## config.mk

```make
export PLATFORM = ihp-sg13g2
export DESIGN_NAME = hazard_ctrl_flat
export DESIGN_NICKNAME = d
export VERILOG_FILES = /design/src/rtl/hazard_ctrl_pkg.sv /design/src/rtl/hazard_ctrl_if.sv /design/src/rtl/hazard_sat_counter.sv /design/src/rtl/hazard_ctrl.sv /design/src/flat_wrapper.sv
export SDC_FILE = /design/constraint.sdc
export NUM_CORES = 1
export LEC_CHECK = 0
export BUFFER_PORTS_ARGS = -buffer_cell sg13g2_buf_4
export CAP_MARGIN = 15
export CORE_UTILIZATION = 60
export CTS_BUF_LIST = sg13g2_buf_8
export DETAILED_ROUTE_END_ITERATION = 8
export PLACE_DENSITY = 0.95
export SLEW_MARGIN = 30
export SYNTH_ARGS = -nofsm -noshare
export SYNTH_HDL_FRONTEND = slang
export SYNTH_HIERARCHICAL = 1
export SYNTH_SLANG_ARGS = --single-unit
```

## constraint.sdc

```tcl
create_clock -name clk -period 2.36 [get_ports clk]
set_clock_uncertainty 0.1 [all_clocks]
set_input_delay 0.236 -clock clk [delete_from_list [all_inputs] [get_ports clk]]
set_output_delay 0.236 -clock clk [all_outputs]
set_load 0.02 [all_outputs]
```

## src/rtl/hazard_ctrl_pkg.sv

```systemverilog
// Shared constants for the hazard controller: forwarding-select encodings and
// the packed layout of one shadow-pipeline entry.
package hazard_ctrl_pkg;

  localparam logic [1:0] FWD_RF    = 2'd0;
  localparam logic [1:0] FWD_EXMEM = 2'd1;
  localparam logic [1:0] FWD_MEMWB = 2'd2;

  // Entry layout: {waddr, load, wen, valid}, waddr occupies the top ASIZE bits.
  localparam int ENT_VALID    = 0;
  localparam int ENT_WEN      = 1;
  localparam int ENT_LOAD     = 2;
  localparam int ENT_ADDR_LSB = 3;
  localparam int ENT_CTRL_W   = 3;

  function automatic int ent_width(input int asize);
    return ENT_CTRL_W + asize;
  endfunction

endpackage

```

## src/rtl/hazard_ctrl_if.sv

```systemverilog
// ID-stage request / hazard-response bundle between the pipeline and hazard_ctrl.
interface hazard_ctrl_if #(
  parameter int ASIZE = 4,
  parameter int CNT_W = 16
);
  logic             id_valid;
  logic             id_ren1;
  logic [ASIZE-1:0] id_raddr1;
  logic             id_ren2;
  logic [ASIZE-1:0] id_raddr2;
  logic             id_wen;
  logic [ASIZE-1:0] id_waddr;
  logic             id_load;
  logic             ex_taken;
  logic             stall;
  logic             flush;
  logic             bubble;
  logic [1:0]       ex_fwd_sel1;
  logic [1:0]       ex_fwd_sel2;
  logic [CNT_W-1:0] stall_cnt;
  logic [CNT_W-1:0] flush_cnt;

  modport master (
    output id_valid, id_ren1, id_raddr1, id_ren2, id_raddr2,
           id_wen, id_waddr, id_load, ex_taken,
    input  stall, flush, bubble, ex_fwd_sel1, ex_fwd_sel2, stall_cnt, flush_cnt
  );

  modport slave (
    input  id_valid, id_ren1, id_raddr1, id_ren2, id_raddr2,
           id_wen, id_waddr, id_load, ex_taken,
    output stall, flush, bubble, ex_fwd_sel1, ex_fwd_sel2, stall_cnt, flush_cnt
  );
endinterface

```

## src/rtl/hazard_sat_counter.sv

```systemverilog
// Event counter that sticks at all-ones instead of wrapping; async active-low clear.
module hazard_sat_counter #(
  parameter int CNT_W = 16
) (
  input  logic             clk,
  input  logic             clr_n,
  input  logic             inc_i,
  output logic [CNT_W-1:0] cnt_o
);

  logic [CNT_W-1:0] cnt_q, cnt_d;

  function automatic logic [CNT_W-1:0] sat_inc(input logic [CNT_W-1:0] v);
    return (&v) ? v : v + {{(CNT_W-1){1'b0}}, 1'b1};
  endfunction

  assign cnt_d = inc_i ? sat_inc(cnt_q) : cnt_q;

  always_ff @(posedge clk or negedge clr_n) begin
    if (!clr_n) cnt_q <= '0;
    else        cnt_q <= cnt_d;
  end

  assign cnt_o = cnt_q;

endmodule

```

## src/rtl/hazard_ctrl.sv

```systemverilog
// Interlock/forwarding controller for the ID/EXE/MEM/WB pipeline.
// Build option: define FORWARD_EN to enable operand forwarding; otherwise any in-flight match stalls.
module hazard_ctrl
  import hazard_ctrl_pkg::*;
#(
  parameter int ASIZE    = 4,
  parameter int NSTAGE   = 3,
  parameter int CNT_W    = 16,
  parameter int ZERO_REG = 1
) (
  input logic          clk,
  input logic          rst,
  hazard_ctrl_if.slave hif
);

  localparam int EW = ent_width(ASIZE);

  logic [EW-1:0]     ent_q [NSTAGE];
  logic [EW-1:0]     ent_d;
  logic [NSTAGE-1:0] m1, m2;
  logic              ren1, ren2;
  logic              haz, stall_c, flush_c, bubble_c;
  logic [CNT_W-1:0]  stall_cnt, flush_cnt;

  function automatic logic src_match(input logic ren, input logic [ASIZE-1:0] src,
                                     input logic [EW-1:0] e);
    logic zero_src;
    zero_src = (ZERO_REG != 0) && (src == '0);
    return ren && e[ENT_VALID] && e[ENT_WEN] &&
           (e[ENT_ADDR_LSB +: ASIZE] == src) && !zero_src;
  endfunction

  assign ren1 = hif.id_valid & hif.id_ren1;
  assign ren2 = hif.id_valid & hif.id_ren2;

  always_comb begin
    m1 = '0;
    m2 = '0;
    for (int k = 0; k < NSTAGE; k++) begin
      m1[k] = src_match(ren1, hif.id_raddr1, ent_q[k]);
      m2[k] = src_match(ren2, hif.id_raddr2, ent_q[k]);
    end
  end

`ifdef FORWARD_EN
  // WB has no write-through, and a load in EXE has no data yet: both must wait a cycle.
  assign haz = m1[2] | m2[2] | (ent_q[0][ENT_LOAD] & (m1[0] | m2[0]));
`else
  assign haz = |{m1, m2};
`endif

  // A taken branch discards the ID instruction, so its hazard no longer matters.
  assign flush_c  = hif.ex_taken & rst;
  assign stall_c  = haz & ~hif.ex_taken & rst;
  assign bubble_c = stall_c | flush_c;

  always_comb begin
    ent_d = '0;
    if (!bubble_c) begin
      ent_d[ENT_VALID]               = hif.id_valid;
      ent_d[ENT_WEN]                 = hif.id_wen;
      ent_d[ENT_LOAD]                = hif.id_load;
      ent_d[ENT_ADDR_LSB +: ASIZE]   = hif.id_waddr;
    end
  end

  always_ff @(posedge clk or negedge rst) begin
    if (!rst) begin
      for (int k = 0; k < NSTAGE; k++) ent_q[k] <= '0;
    end else begin
      ent_q[0] <= ent_d;
      for (int k = 1; k < NSTAGE; k++) ent_q[k] <= ent_q[k-1];
    end
  end

`ifdef FORWARD_EN
  logic [1:0] sel1_d, sel2_d, sel1_q, sel2_q;

  function automatic logic [1:0] pick_src(input logic hit_ex, input logic hit_mem);
    if (hit_ex)  return FWD_EXMEM;
    if (hit_mem) return FWD_MEMWB;
    return FWD_RF;
  endfunction

  assign sel1_d = bubble_c ? FWD_RF : pick_src(m1[0], m1[1]);
  assign sel2_d = bubble_c ? FWD_RF : pick_src(m2[0], m2[1]);

  always_ff @(posedge clk or negedge rst) begin
    if (!rst) begin
      sel1_q <= FWD_RF;
      sel2_q <= FWD_RF;
    end else begin
      sel1_q <= sel1_d;
      sel2_q <= sel2_d;
    end
  end

  assign hif.ex_fwd_sel1 = sel1_q;
  assign hif.ex_fwd_sel2 = sel2_q;
`else
  assign hif.ex_fwd_sel1 = FWD_RF;
  assign hif.ex_fwd_sel2 = FWD_RF;
`endif

  hazard_sat_counter #(.CNT_W(CNT_W)) u_stall_cnt (
    .clk   (clk),
    .clr_n (rst),
    .inc_i (stall_c),
    .cnt_o (stall_cnt)
  );

  hazard_sat_counter #(.CNT_W(CNT_W)) u_flush_cnt (
    .clk   (clk),
    .clr_n (rst),
    .inc_i (flush_c),
    .cnt_o (flush_cnt)
  );

  assign hif.stall     = stall_c;
  assign hif.flush     = flush_c;
  assign hif.bubble    = bubble_c;
  assign hif.stall_cnt = stall_cnt;
  assign hif.flush_cnt = flush_cnt;

endmodule

```

## src/flat_wrapper.sv

```systemverilog
// flat-port wrapper written by rule: the top's interface ports become plain ports
module hazard_ctrl_flat import hazard_ctrl_pkg::*;
#(
  parameter int ASIZE    = 4,
  parameter int NSTAGE   = 3,
  parameter int CNT_W    = 16,
  parameter int ZERO_REG = 1
)
  (clk, rst, hif_id_valid, hif_id_ren1, hif_id_raddr1, hif_id_ren2, hif_id_raddr2, hif_id_wen, hif_id_waddr, hif_id_load, hif_ex_taken, hif_stall, hif_flush, hif_bubble, hif_ex_fwd_sel1, hif_ex_fwd_sel2, hif_stall_cnt, hif_flush_cnt);
  hazard_ctrl_if #(.ASIZE(ASIZE), .CNT_W(CNT_W)) hif_i ();
  input logic clk;
  input logic rst;
  input wire logic [$bits(hif_i.id_valid)-1:0] hif_id_valid;
  input wire logic [$bits(hif_i.id_ren1)-1:0] hif_id_ren1;
  input wire logic [$bits(hif_i.id_raddr1)-1:0] hif_id_raddr1;
  input wire logic [$bits(hif_i.id_ren2)-1:0] hif_id_ren2;
  input wire logic [$bits(hif_i.id_raddr2)-1:0] hif_id_raddr2;
  input wire logic [$bits(hif_i.id_wen)-1:0] hif_id_wen;
  input wire logic [$bits(hif_i.id_waddr)-1:0] hif_id_waddr;
  input wire logic [$bits(hif_i.id_load)-1:0] hif_id_load;
  input wire logic [$bits(hif_i.ex_taken)-1:0] hif_ex_taken;
  output wire logic [$bits(hif_i.stall)-1:0] hif_stall;
  output wire logic [$bits(hif_i.flush)-1:0] hif_flush;
  output wire logic [$bits(hif_i.bubble)-1:0] hif_bubble;
  output wire logic [$bits(hif_i.ex_fwd_sel1)-1:0] hif_ex_fwd_sel1;
  output wire logic [$bits(hif_i.ex_fwd_sel2)-1:0] hif_ex_fwd_sel2;
  output wire logic [$bits(hif_i.stall_cnt)-1:0] hif_stall_cnt;
  output wire logic [$bits(hif_i.flush_cnt)-1:0] hif_flush_cnt;
  assign hif_i.id_valid = hif_id_valid;
  assign hif_i.id_ren1 = hif_id_ren1;
  assign hif_i.id_raddr1 = hif_id_raddr1;
  assign hif_i.id_ren2 = hif_id_ren2;
  assign hif_i.id_raddr2 = hif_id_raddr2;
  assign hif_i.id_wen = hif_id_wen;
  assign hif_i.id_waddr = hif_id_waddr;
  assign hif_i.id_load = hif_id_load;
  assign hif_i.ex_taken = hif_ex_taken;
  assign hif_stall = hif_i.stall;
  assign hif_flush = hif_i.flush;
  assign hif_bubble = hif_i.bubble;
  assign hif_ex_fwd_sel1 = hif_i.ex_fwd_sel1;
  assign hif_ex_fwd_sel2 = hif_i.ex_fwd_sel2;
  assign hif_stall_cnt = hif_i.stall_cnt;
  assign hif_flush_cnt = hif_i.flush_cnt;
  hazard_ctrl #(.ASIZE(ASIZE), .NSTAGE(NSTAGE), .CNT_W(CNT_W), .ZERO_REG(ZERO_REG)) u_core (.clk(clk), .rst(rst), .hif(hif_i));
endmodule
```

==> load_flow_metrics.sql, run 1 <==
INSERT INTO impl_metrics (metric_group, metric, value, unit) VALUES
('clocking', 'cts_max_level', '3', ''),
('worst_hold_path', 'min_from', 'u_core/ent_q[7]', ''),
('route', 'wl_metal2', '4593', 'um'),
('route', 'totalWireLength', '7604', 'um'),
('finish', 'seqCellArea', '2449', 'sq um'),
('global_routing', 'global_routing_usage_summed_across_all_routing_layers', '7.648', '%'),
('pwr', 'power.share.combinational', '10.6', '%'),
('yosys', 'postSynthCellCount', '229', ''),
('worst_setup_path', 'register_to_register_path_setup_slack', '480', 'ps'),
('timing', 'fmaxAchievable', '531.3', 'MHz'),
('run_status', 'outcome', 'finished, final reports clean', ''),
('timing', 'rsz_0062_raised_after_global_routing', 'no', ''),
('die', 'die_w', '120.0', 'um'),
('worst_setup_path', 'timing.reg2reg.worst_path_depth', '9', ''),
('timing', 'whs', '103.2', 'ps'),
('route', 'drt_iter0_drc', '72', ''),
('worst_setup_path', 'critPathArrivalTime', '1830', 'ps'),
('place', 'place_congestion', '0.5099', ''),
('place', 'place.detailed.hpwl', '6051', 'um'),
('die', 'tapCellCount', '0', ''),
('pwr', 'share_of_total_power_consumed_by_net_switching', '18.26', '%'),
('clocking', 'cts_hold_repair.buffers', '0', ''),
('yosys', 'post_synth.cell_area_avg', '18.93', 'sq um'),
('timing', 'slew_headroom', '86.44', '%'),
('timing', 'number_of_max_fanout_violations_in_the_final_report', '0', ''),
('worst_setup_path', 'critical_path.startpoint', 'u_core/ent_q[11]', ''),
('route', 'final_ant_viol_nets', '0', ''),
('yosys', 'synthFlopType', 'sg13g2_dfrbpq_1', ''),
('clocking', 'cts_max_path_bufs', '2', ''),
('pwr', 'vdd.ir_drop.worst', '2.680', 'mV'),
('yosys', 'synth-seq-cells', '50', ''),
('pwr', 'power_density', '365.9', 'nW/um^2'),
('die', 'floorplan.core_area', '7025', 'sq um'),
('route', 'route.detailed.drc', '0', ''),
('timing', 'final-setup-viol-count', '0', ''),
('clocking', 'cts-buffers-inserted', '9', ''),
('yosys', 'ys_seq_area_share', '56.51', '%'),
('timing', 'worst_slack', '477.7', 'ps'),
('pwr', 'power.leakage', '144.0', 'nW'),
('timing', 'setup_tns', '0', 'ps'),
('finish', 'share_of_final_layout_standard_cells_stronger_than_drive_strength_1', '24.42', '%'),
('route', 'drtPass1Iterations', '4', ''),
('timing', 'period_share', '79.76', '%'),
('clocking', 'clk_root_buffer_cell', 'sg13g2_buf_8', ''),
('worst_setup_path', 'crit_path_end', 'u_core/u_stall_cnt/cnt_o[10]', ''),
('route', 'routed-via-count', '1794', ''),
('finish', 'post-route-util', '76.65', '%'),
('route', 'routed_wire_length_per_instance', '25.10', 'um'),
('route', 'drt-vias-per-instance', '5.921', ''),
('die', 'die_y', '120.0', 'um'),
('job', 'timing.max_cap.violations', '0', ''),
('worst_setup_path', 'cp_max_fo', '6', ''),
('finish', 'stdcell_area', '5385', 'sq um'),
('place', 'port_buffers', '53', ''),
('clocking', 'path_clk_slew', '30', 'ps'),
('worst_setup_path', 'r2r_end', 'u_core/u_stall_cnt/cnt_o[10]', ''),
('worst_setup_path', 'setup.worst_path.class', 'register to register', ''),
('clocking', 'post_cts_resize_count', '0', ''),
('worst_setup_path', 'critical_path.endpoint_type', 'register', ''),
('yosys', 'synth.lib_cells_used.distinct', '24', ''),
('timing', 'post-route-min-period', '1882', 'ps'),
('timing', 'slew_viol_final', '0', ''),
('place', 'detailedPlace.worstSlack', '413.0', 'ps'),
('die', 'effective_utilization_at_floorplan', '61.70', '%'),
('finish', 'multiInputGateArea', '1756', 'sq um'),
('finish', 'fillCellCount', '283', ''),
('die', 'ios', '59', ''),
('worst_setup_path', 'data_required_time_at_the_worst_endpoint', '2300', 'ps'),
('yosys', 'yosysWarnings', '6', ''),
('route', 'metal4RoutedLength', '144', 'um'),
('pwr', 'power.sequential.fraction', '64.5', '%');
-- per-stage QoR --
step / instances / power [mW]
floorplan: 232 / 1.363
global placement: 288 / 1.480
detailed placement: 288 / 1.489
CTS: 303 / 1.980
global route: 303 / 2.038
finish: 303 / 1.970
-- critical path, cell delays in order (launching register included) --
cell and delay, ps:
sg13g2_dfrbpq_1 190, sg13g2_xor2_1 100, sg13g2_nor4_1 170, sg13g2_a22oi_1 130, sg13g2_nand3_1 80, sg13g2_and3_1 200
sg13g2_and4_1 260, sg13g2_nand2b_1 180, sg13g2_nor4_1 200, sg13g2_xor2_1 140
-- how the worst min path moves through the flow --
stage          depth (start not counted)  slack (ps)               end
2_1_floorplan                          0          90   u_core/ent_q[0]
3_3_place_gp                           0          90   u_core/ent_q[0]
3_5_place_dp                           0         100   u_core/ent_q[0]
4_1_cts                                3         100  u_core/ent_q[19]
5_1_grt                                3          90  u_core/ent_q[20]
6_report                               0         100   u_core/ent_q[0]
-- registers in the layout (all words and copies together) (netlist names) --
signal and flops:
u_core/u_stall_cnt/cnt_o 16, u_core/ent_q 18, u_core/u_flush_cnt/cnt_o 16
-- cells in the final DEF (no fill, tap or decap), drive strengths merged, types with 10 or more instances in the layout --
master	Yosys	final
dfrbpq	50	50
nand2	15	15
a21oi	20	20
and2	10	10
nor3	14	14
nor2	18	18
buf	6	71
inv	13	19
xor2	30	30
nor4	14	14
-- synth_stat cells, types with 7 or more instances --
master,instances,area share [%]
sg13g2_dfrbpq_1,50,57
sg13g2_nor2_1,18,3.0
sg13g2_and2_1,10,2.1
sg13g2_nor4_1,10,2.5
sg13g2_xor2_1,30,10
sg13g2_nor3_1,12,2.5
sg13g2_a21oi_1,20,4.2
sg13g2_inv_1,13,1.6
sg13g2_nand4_1,7,1.8
sg13g2_nand3_1,7,1.5
sg13g2_nand2_1,11,1.8
-- kinds of logic (layout without fill, tap and decap cells) --
| group | count (synthesis) | count (layout) | share of synthesized area, % |
|---|---|---|---|
| other | 1 | 4 | 0.1674 |
| XOR/XNOR | 36 | 36 | 12.06 |
| AO/OA/AOI/OAI | 23 | 23 | 4.937 |
| AND/OR/NAND/NOR | 96 | 96 | 21.77 |
| multiplexers | 4 | 4 | 1.758 |
| flip-flops | 50 | 50 | 56.51 |
| buffers and inverters | 19 | 90 | 2.805 |
-- routing by layer --
layer	vias up	part of all wire (%)	global-route usage (%)
Metal4	0	1.9	0
Metal3	34	38	10.55
Metal1	965	-	-
Metal5	-	0	0
Metal2	795	60	21.40
-- power by group through the flow --
stage | Clock (mW) | Sequential [mW] | Combinational [mW]
2_1_floorplan | 0 | 1.29 | 0.0681
3_3_place_gp | 0 | 1.28 | 0.203
3_5_place_dp | 0 | 1.28 | 0.208
4_1_cts | 0.500 | 1.27 | 0.209
5_1_grt | 0.534 | 1.28 | 0.225
6_report | 0.491 | 1.27 | 0.208
-- final cells by class --
class                           instances  share of cell area, %
Sequential cell                        50                  45.49
Multi-Input combinational cell        159                  32.61
Timing Repair Buffer                   62                  15.50
Clock inverter                          6                 0.6065
Inverter                               13                  1.314
Tie cell                                4                 0.5391
Clock buffer                            9                  3.942
Note: power is estimated with default switching activity, not from simulation.
==> inputs of run 2 (changes only) <==
CORE_UTILIZATION = 55   (was 60)
PLACE_DENSITY = 0.9   (was 0.95)
clock period = 1.95 ns   (was 2.36 ns; I/O delays follow)
==> load_flow_metrics.sql, run 2 (synthesis results as in run 1) <==
INSERT INTO impl_metrics (metric_group, metric, value, unit) VALUES
('clocking', 'path_clk_slew', '30', 'ps'),
('global_routing', 'overflow', '0', ''),
('finish', 'share_of_final_layout_standard_cells_stronger_than_drive_strength_1', '24.26', '%'),
('route', 'final_ant_viol_nets', '0', ''),
('finish', 'register_with_the_most_flip_flops', 'u_core/ent_q', ''),
('worst_setup_path', 'data_required_time_at_the_worst_endpoint', '1900', 'ps'),
('clocking', 'clk_root_buffer_cell', 'sg13g2_buf_8', ''),
('clocking', 'worst_skew_pair.late_latency', '170', 'ps'),
('finish', 'mostFrequentLayoutCells', 'sg13g2_buf_4, sg13g2_dfrbpq_1, sg13g2_xor2_1, sg13g2_a21oi_1, sg13g2_inv_1', ''),
('die', 'placement_rows', '23', ''),
('die', 'ios', '59', ''),
('finish', 'fillCellCount', '344', ''),
('clocking', 'cts_post_setup_buffers_inserted', '0', ''),
('worst_setup_path', 'register_to_register_path_setup_slack', '250', 'ps'),
('route', 'route.detailed.drc', '0', ''),
('worst_setup_path', 'cp_max_fo', '6', ''),
('timing', 'slew_viol_final', '0', ''),
('worst_hold_path', 'hold_class', 'input pin to register', ''),
('route', 'drt-vias-per-instance', '5.908', ''),
('pwr', 'vdd.ir_drop.worst', '2.449', 'mV'),
('timing', 'setup_tns', '0', 'ps'),
('route', 'routed_wire_length_per_instance', '24.45', 'um'),
('worst_hold_path', 'worstHoldPathCells', '3', ''),
('route', 'drt_iter0_drc', '83', ''),
('clocking', 'cts-buffers-inserted', '9', ''),
('finish', 'largest_register_ffs', '18', ''),
('worst_setup_path', 'crit_path_end', 'u_core/u_stall_cnt/cnt_o[12]', ''),
('global_routing', 'global_routing_usage_summed_across_all_routing_layers', '6.948', '%'),
('clocking', 'clock_sinks', '50', ''),
('pwr', 'power.leakage', '182.6', 'nW'),
('worst_setup_path', 'setup.worst_path.class', 'register to register', ''),
('worst_setup_path', 'critical_path.startpoint', 'u_core/ent_q[18]', ''),
('place', 'port_buffers', '53', ''),
('worst_setup_path', 'r2r_end', 'u_core/u_stall_cnt/cnt_o[12]', ''),
('finish', 'layout.nets', '321', ''),
('clocking', 'cts_hold_repair.buffers', '0', ''),
('timing', 'post-route-min-period', '1703', 'ps'),
('timing', 'rsz_0062_raised_after_global_routing', 'no', ''),
('finish', 'mostFrequentLayoutCell', 'sg13g2_buf_4', ''),
('route', 'drtPass1Iterations', '4', ''),
('timing', 'number_of_max_fanout_violations_in_the_final_report', '0', ''),
('finish', 'multiInputGateArea', '1756', 'sq um'),
('timing', 'tightestPinTransition', '280.5', 'ps'),
('finish', 'finish.cell_count_without_fillers', '305', ''),
('pwr', 'power_density', '441.7', 'nW/um^2'),
('finish', 'area_delta_synth_final', '24.57', '%'),
('clocking', 'cts_max_path_bufs', '2', ''),
('global_routing', 'grt_start_max_net_pins', '9', ''),
('die', 'die_y', '123.8', 'um'),
('place', 'place.detailed.hpwl', '5975', 'um'),
('worst_setup_path', 'critPathArrivalTime', '1650', 'ps'),
('route', 'totalWireLength', '7456', 'um'),
('timing', 'slew_headroom', '88.81', '%'),
('die', 'die_w', '123.8', 'um'),
('timing', 'timing.final.hold_violations', '0', ''),
('global_routing', 'grt_antenna_before_repair', '0', ''),
('clocking', 'post_cts_resize_count', '0', ''),
('worst_setup_path', 'setup.worst_path.start_class', 'register', ''),
('worst_setup_path', 'crit-reg2reg-launch', 'u_core/ent_q[18]', ''),
('job', 'timing.max_cap.violations', '0', ''),
('die', 'effective_utilization_at_floorplan', '56.45', '%'),
('clocking', 'tritoncts', 'built', ''),
('global_routing', 'first_global_vias', '1806', ''),
('die', 'floorplan.core_area', '7679', 'sq um'),
('finish', 'seqCellArea', '2449', 'sq um'),
('finish', 'insertedDiodeCount', '0', ''),
('run_status', 'outcome', 'finished, final reports clean', ''),
('place', 'post-place-cells', '290', ''),
('global_routing', 'grt_first_pass_wirelength', '11890', 'um'),
('timing', 'fmaxAchievable', '587.2', 'MHz'),
('place', 'place_congestion', '0.5199', ''),
('route', 'routed-via-count', '1802', ''),
('worst_setup_path', 'timing.reg2reg.worst_path_depth', '9', ''),
('timing', 'final-setup-viol-count', '0', ''),
('clocking', 'cts_max_level', '3', ''),
('worst_setup_path', 'critical_path.endpoint_type', 'register', ''),
('timing', 'period_share', '87.33', '%'),
('die', 'tapCellCount', '0', ''),
('die', 'die_area', '15320', 'sq um');
-- run 2: cell count changes in the layout (fill, tap and decap cells not counted) --
| cell | change |
|---|---|
| sg13g2_buf_1 | +2 |
-- run 2: through the flow --
| step | hold WS [ps] | power [mW] | instance area [sq um] | setup WS (ps) | utilization, % |
|---|---|---|---|---|---|
| 3_3_place_gp | 94.26 | 1.791 | 5155 | 219.5 | 67.13 |
| 3_5_place_dp | 97.83 | 1.803 | 5155 | 201.4 | 67.13 |
| 5_1_grt | 53.54 | 2.464 | 5400 | 106.7 | 70.32 |
| 4_1_cts | 53.50 | 2.401 | 5400 | 268.6 | 70.32 |
| 2_1_floorplan | 93.11 | 1.649 | 4356 | 301.6 | - |
| 6_report | 62.77 | 2.385 | 5400 | 247.0 | 70.32 |
-- run 2: area by class of cell --
| class | count | area share [%] |
|---|---|---|
| Tie cell | 4 | 0.5376 |
| Clock buffer | 9 | 3.931 |
| Multi-Input combinational cell | 159 | 32.53 |
| Inverter | 13 | 1.310 |
| Clock inverter | 6 | 0.6048 |
| Sequential cell | 50 | 45.36 |
| Timing Repair Buffer | 64 | 15.73 |
-- run 2: worst min path at each step --
| stage | from | to | slack, ps |
|---|---|---|---|
| 2_1_floorplan | u_core/ent_q[7] | u_core/ent_q[0] | 90 |
| 6_report | hif_id_waddr[2] | u_core/ent_q[19] | 60 |
| 3_3_place_gp | u_core/ent_q[7] | u_core/ent_q[0] | 90 |
| 3_5_place_dp | u_core/ent_q[14] | u_core/ent_q[7] | 100 |
| 5_1_grt | hif_id_waddr[3] | u_core/ent_q[20] | 50 |
| 4_1_cts | hif_id_waddr[2] | u_core/ent_q[19] | 50 |
-- run 2: critical path: stages, from the launching register on --
cell and delay, ps:
sg13g2_dfrbpq_1 200, sg13g2_xor2_1 110, sg13g2_nor4_1 160, sg13g2_a22oi_1 130
sg13g2_nand3_1 70, sg13g2_and3_1 160, sg13g2_and4_1 180, sg13g2_nand2b_1 160
sg13g2_nor4_1 170, sg13g2_xor2_1 130
-- run 2: per-layer routing --
metal   routed length, um  part of all wire [%]  vias up  GRT usage [%]
Metal5                  0                     0        -              0
Metal4                189                   2.5        0         0.3690
Metal3               2853                    38       27          9.218
Metal2               4413                    59      809          19.68
Metal1                  -                     -      966              -
-- run 2: power breakdown --
group | switching (mW) | internal [mW]
clock | 0.243 | 0.349
combinational | 0.128 | 0.126
sequential | 0.0648 | 1.47
total | 0.436 | 1.95
==> inputs of run 3 (changes only) <==
ABC_CLOCK_PERIOD_IN_PS = 1950   (was unset)
CTS_CLUSTER_DIAMETER = 30   (was unset)
GPL_TIMING_DRIVEN = 0   (was unset)
==> load_flow_metrics.sql, run 3 (synthesis results as in run 1) <==
INSERT INTO impl_metrics (metric_group, metric, value, unit) VALUES
('pwr', 'power.share.clock', '24.8', '%'),
('finish', 'share_of_final_layout_standard_cells_stronger_than_drive_strength_1', '25.16', '%'),
('global_routing', 'first_global_vias', '1843', ''),
('clocking', 'path_clk_slew', '30', 'ps'),
('pwr', 'vdd.ir_drop.worst', '5.220', 'mV'),
('worst_setup_path', 'crit-reg2reg-launch', 'u_core/ent_q[11]', ''),
('die', 'effective_utilization_at_floorplan', '56.45', '%'),
('timing', 'worst_slack', '169.8', 'ps'),
('finish', 'finish.cell_count_without_fillers', '310', ''),
('finish', 'mostFrequentLayoutCells', 'sg13g2_buf_4, sg13g2_dfrbpq_1, sg13g2_xor2_1, sg13g2_a21oi_1, sg13g2_inv_1', ''),
('clocking', 'worst_skew_pair.late_latency', '170', 'ps'),
('worst_setup_path', 'critical_path.startpoint', 'rst', ''),
('worst_setup_path', 'r2r_end', 'u_core/u_stall_cnt/cnt_o[12]', ''),
('clocking', 'cts_max_path_bufs', '2', ''),
('timing', 'post-route-min-period', '1780', 'ps'),
('worst_setup_path', 'critPathArrivalTime', '1730', 'ps'),
('pwr', 'cellInternalPower', '1.952', 'mW'),
('clocking', 'cts-buffers-inserted', '9', ''),
('timing', 'slew_headroom', '89.32', '%'),
('worst_setup_path', 'cp_max_fo', '8', ''),
('global_routing', 'grt_start_max_net_pins', '9', ''),
('place', 'place_congestion', '0.5397', ''),
('finish', 'fillCellCount', '343', ''),
('pwr', 'power.share.combinational', '10.7', '%'),
('worst_hold_path', 'hold_class', 'input pin to register', ''),
('pwr', 'power.sequential.fraction', '64.5', '%'),
('clocking', 'cts_hold_repair.buffers', '0', ''),
('global_routing', 'overflow', '0', ''),
('clocking', 'clock_sinks', '50', ''),
('global_routing', 'grt_antenna_before_repair', '0', ''),
('timing', 'timing.final.hold_violations', '0', ''),
('timing', 'tightestPinTransition', '267.9', 'ps'),
('die', 'placement_rows', '23', ''),
('die', 'die_w', '123.8', 'um'),
('place', 'port_buffers', '53', ''),
('worst_setup_path', 'timing.reg2reg.worst_path_depth', '9', ''),
('job', 'timing.max_cap.violations', '0', ''),
('die', 'die_area', '15320', 'sq um'),
('worst_setup_path', 'register_to_register_path_setup_slack', '200', 'ps'),
('global_routing', 'grt_first_pass_wirelength', '11780', 'um'),
('route', 'routed-via-count', '1773', ''),
('timing', 'rsz_0062_raised_after_global_routing', 'no', ''),
('clocking', 'cts_max_level', '3', ''),
('finish', 'area_delta_synth_final', '25.87', '%'),
('worst_setup_path', 'cp_common_cell', 'sg13g2_buf_1', ''),
('clocking', 'clk_root_buffer_cell', 'sg13g2_buf_8', ''),
('finish', 'insertedDiodeCount', '0', ''),
('timing', 'fmaxAchievable', '561.7', 'MHz'),
('place', 'post-place-cells', '295', ''),
('die', 'die_y', '123.8', 'um'),
('worst_setup_path', 'crit_path_end', 'u_core/u_stall_cnt/cnt_o[12]', ''),
('worst_setup_path', 'setup.worst_path.class', 'input pin to register', ''),
('pwr', 'power.leakage', '178.4', 'nW'),
('run_status', 'outcome', 'finished, final reports clean', ''),
('die', 'tapCellCount', '0', ''),
('global_routing', 'global_routing_usage_summed_across_all_routing_layers', '6.796', '%'),
('route', 'final_ant_viol_nets', '0', ''),
('worst_setup_path', 'critical_path.endpoint_type', 'register', ''),
('place', 'place.detailed.hpwl', '5812', 'um'),
('timing', 'final-setup-viol-count', '0', ''),
('finish', 'mostFrequentLayoutCell', 'sg13g2_buf_4', ''),
('finish', 'largest_register_ffs', '18', ''),
('route', 'routed_wire_length_per_instance', '23.44', 'um'),
('route', 'drtPass1Iterations', '4', ''),
('worst_setup_path', 'worstPathCellList', 'buf_4 > buf_1 > buf_2 > buf_1 > buf_1 > and3_1 > and4_1 > nand2b_2 > nor4_1 > xor2_1', ''),
('pwr', 'power_density', '436.3', 'nW/um^2'),
('worst_setup_path', 'worst_path_max_delay_cell', 'sg13g2_and4_1', ''),
('finish', 'layout.nets', '326', ''),
('route', 'drt-vias-per-instance', '5.719', ''),
('timing', 'number_of_max_fanout_violations_in_the_final_report', '0', ''),
('die', 'ios', '59', ''),
('pwr', 'share_of_total_power_consumed_by_net_switching', '17.99', '%'),
('die', 'floorplan.core_area', '7679', 'sq um'),
('route', 'drt_iter0_drc', '112', ''),
('timing', 'slew_viol_final', '0', ''),
('worst_setup_path', 'data_required_time_at_the_worst_endpoint', '1900', 'ps'),
('worst_setup_path', 'delay_of_the_slowest_critical_path_stage', '250', 'ps'),
('route', 'route.detailed.drc', '0', ''),
('route', 'totalWireLength', '7266', 'um'),
('worst_setup_path', 'setup.worst_path.start_class', 'input pin', ''),
('finish', 'register_with_the_most_flip_flops', 'u_core/ent_q', ''),
('timing', 'period_share', '91.29', '%'),
('clocking', 'tritoncts', 'built', ''),
('place', 'detailedPlace.worstSlack', '-152.6', 'ps'),
('pwr', 'p_switching', '0.4282', 'mW');
-- run 3: cell count changes in the layout (fill, tap and decap cells not counted), sizes merged --
cell and change:
buf +5
-- run 3: repair_timing --
action | in CTS | in global routing
endpoints found under the hold margin | 0 | 0
endpoints found under the setup margin | 0 | 13
setup buffers | 0 | 0
gates resized for setup | 0 | 3
-- run 3: how the worst min path moves through the flow --
| stage | from | slack [ps] | end | depth (start not counted) |
|---|---|---|---|---|
| 3_5_place_dp | u_core/ent_q[8] | 100 | u_core/ent_q[1] | 0 |
| 4_1_cts | hif_id_waddr[3] | 60 | u_core/ent_q[20] | 3 |
| 6_report | hif_id_waddr[3] | 70 | u_core/ent_q[20] | 3 |
| 3_3_place_gp | u_core/ent_q[7] | 90 | u_core/ent_q[0] | 0 |
| 5_1_grt | hif_id_waddr[3] | 60 | u_core/ent_q[20] | 3 |
| 2_1_floorplan | u_core/ent_q[7] | 90 | u_core/ent_q[0] | 0 |
-- run 3: layer usage --
| layer | global-route usage [%] | wire length, um | vias to the layer above |
|---|---|---|---|
| Metal5 | 0 | 0 | - |
| Metal4 | 0 | 84 | 0 |
| Metal3 | 9.378 | 2903 | 23 |
| Metal2 | 19.13 | 4279 | 770 |
| Metal1 | - | - | 980 |
-- run 3: worst max-delay path: cells and delay by family --
kind	cells	cell delay (ps)
buf+inv	5	640
simple gates	4	750
xor+xnor	1	130
-- run 3: power groups by stage --
| stage | clock network [mW] | registers, mW | logic (mW) |
|---|---|---|---|
| detailed placement | 0 | 1.55 | 0.256 |
| finish | 0.591 | 1.54 | 0.254 |
| floorplan | 0 | 1.57 | 0.0824 |
| global route | 0.644 | 1.55 | 0.275 |
| CTS | 0.606 | 1.54 | 0.255 |
| global placement | 0 | 1.55 | 0.245 |
-- run 3: area by class of cell --
| cell class | instances | area [sq um] | area share [%] |
|---|---|---|---|
| buffer | 6 | 50.80 | 0.9312 |
| clock buffer | 9 | 212.3 | 3.891 |
| clock inverter | 6 | 32.66 | 0.5986 |
| inverter | 13 | 70.76 | 1.297 |
| multi-input combinational | 159 | 1767 | 32.39 |
| sequential | 50 | 2449 | 44.90 |
| tie | 4 | 29.03 | 0.5321 |
| timing repair buffer | 63 | 843.7 | 15.46 |
-- run 3: metrics by stage --
step	total power [mW]	utilization [%]	instance area (sq um)	TNS (ps)	hold WS [ps]
global route	2.466	71.05	5456	0	59.82
CTS	2.398	70.89	5443	0	62.19
finish	2.381	71.05	5456	0	69.52
global placement	1.793	66.75	5126	0	94.21
floorplan	1.649	-	4356	0	93.11
detailed placement	1.804	67.70	5198	-1568	98.99
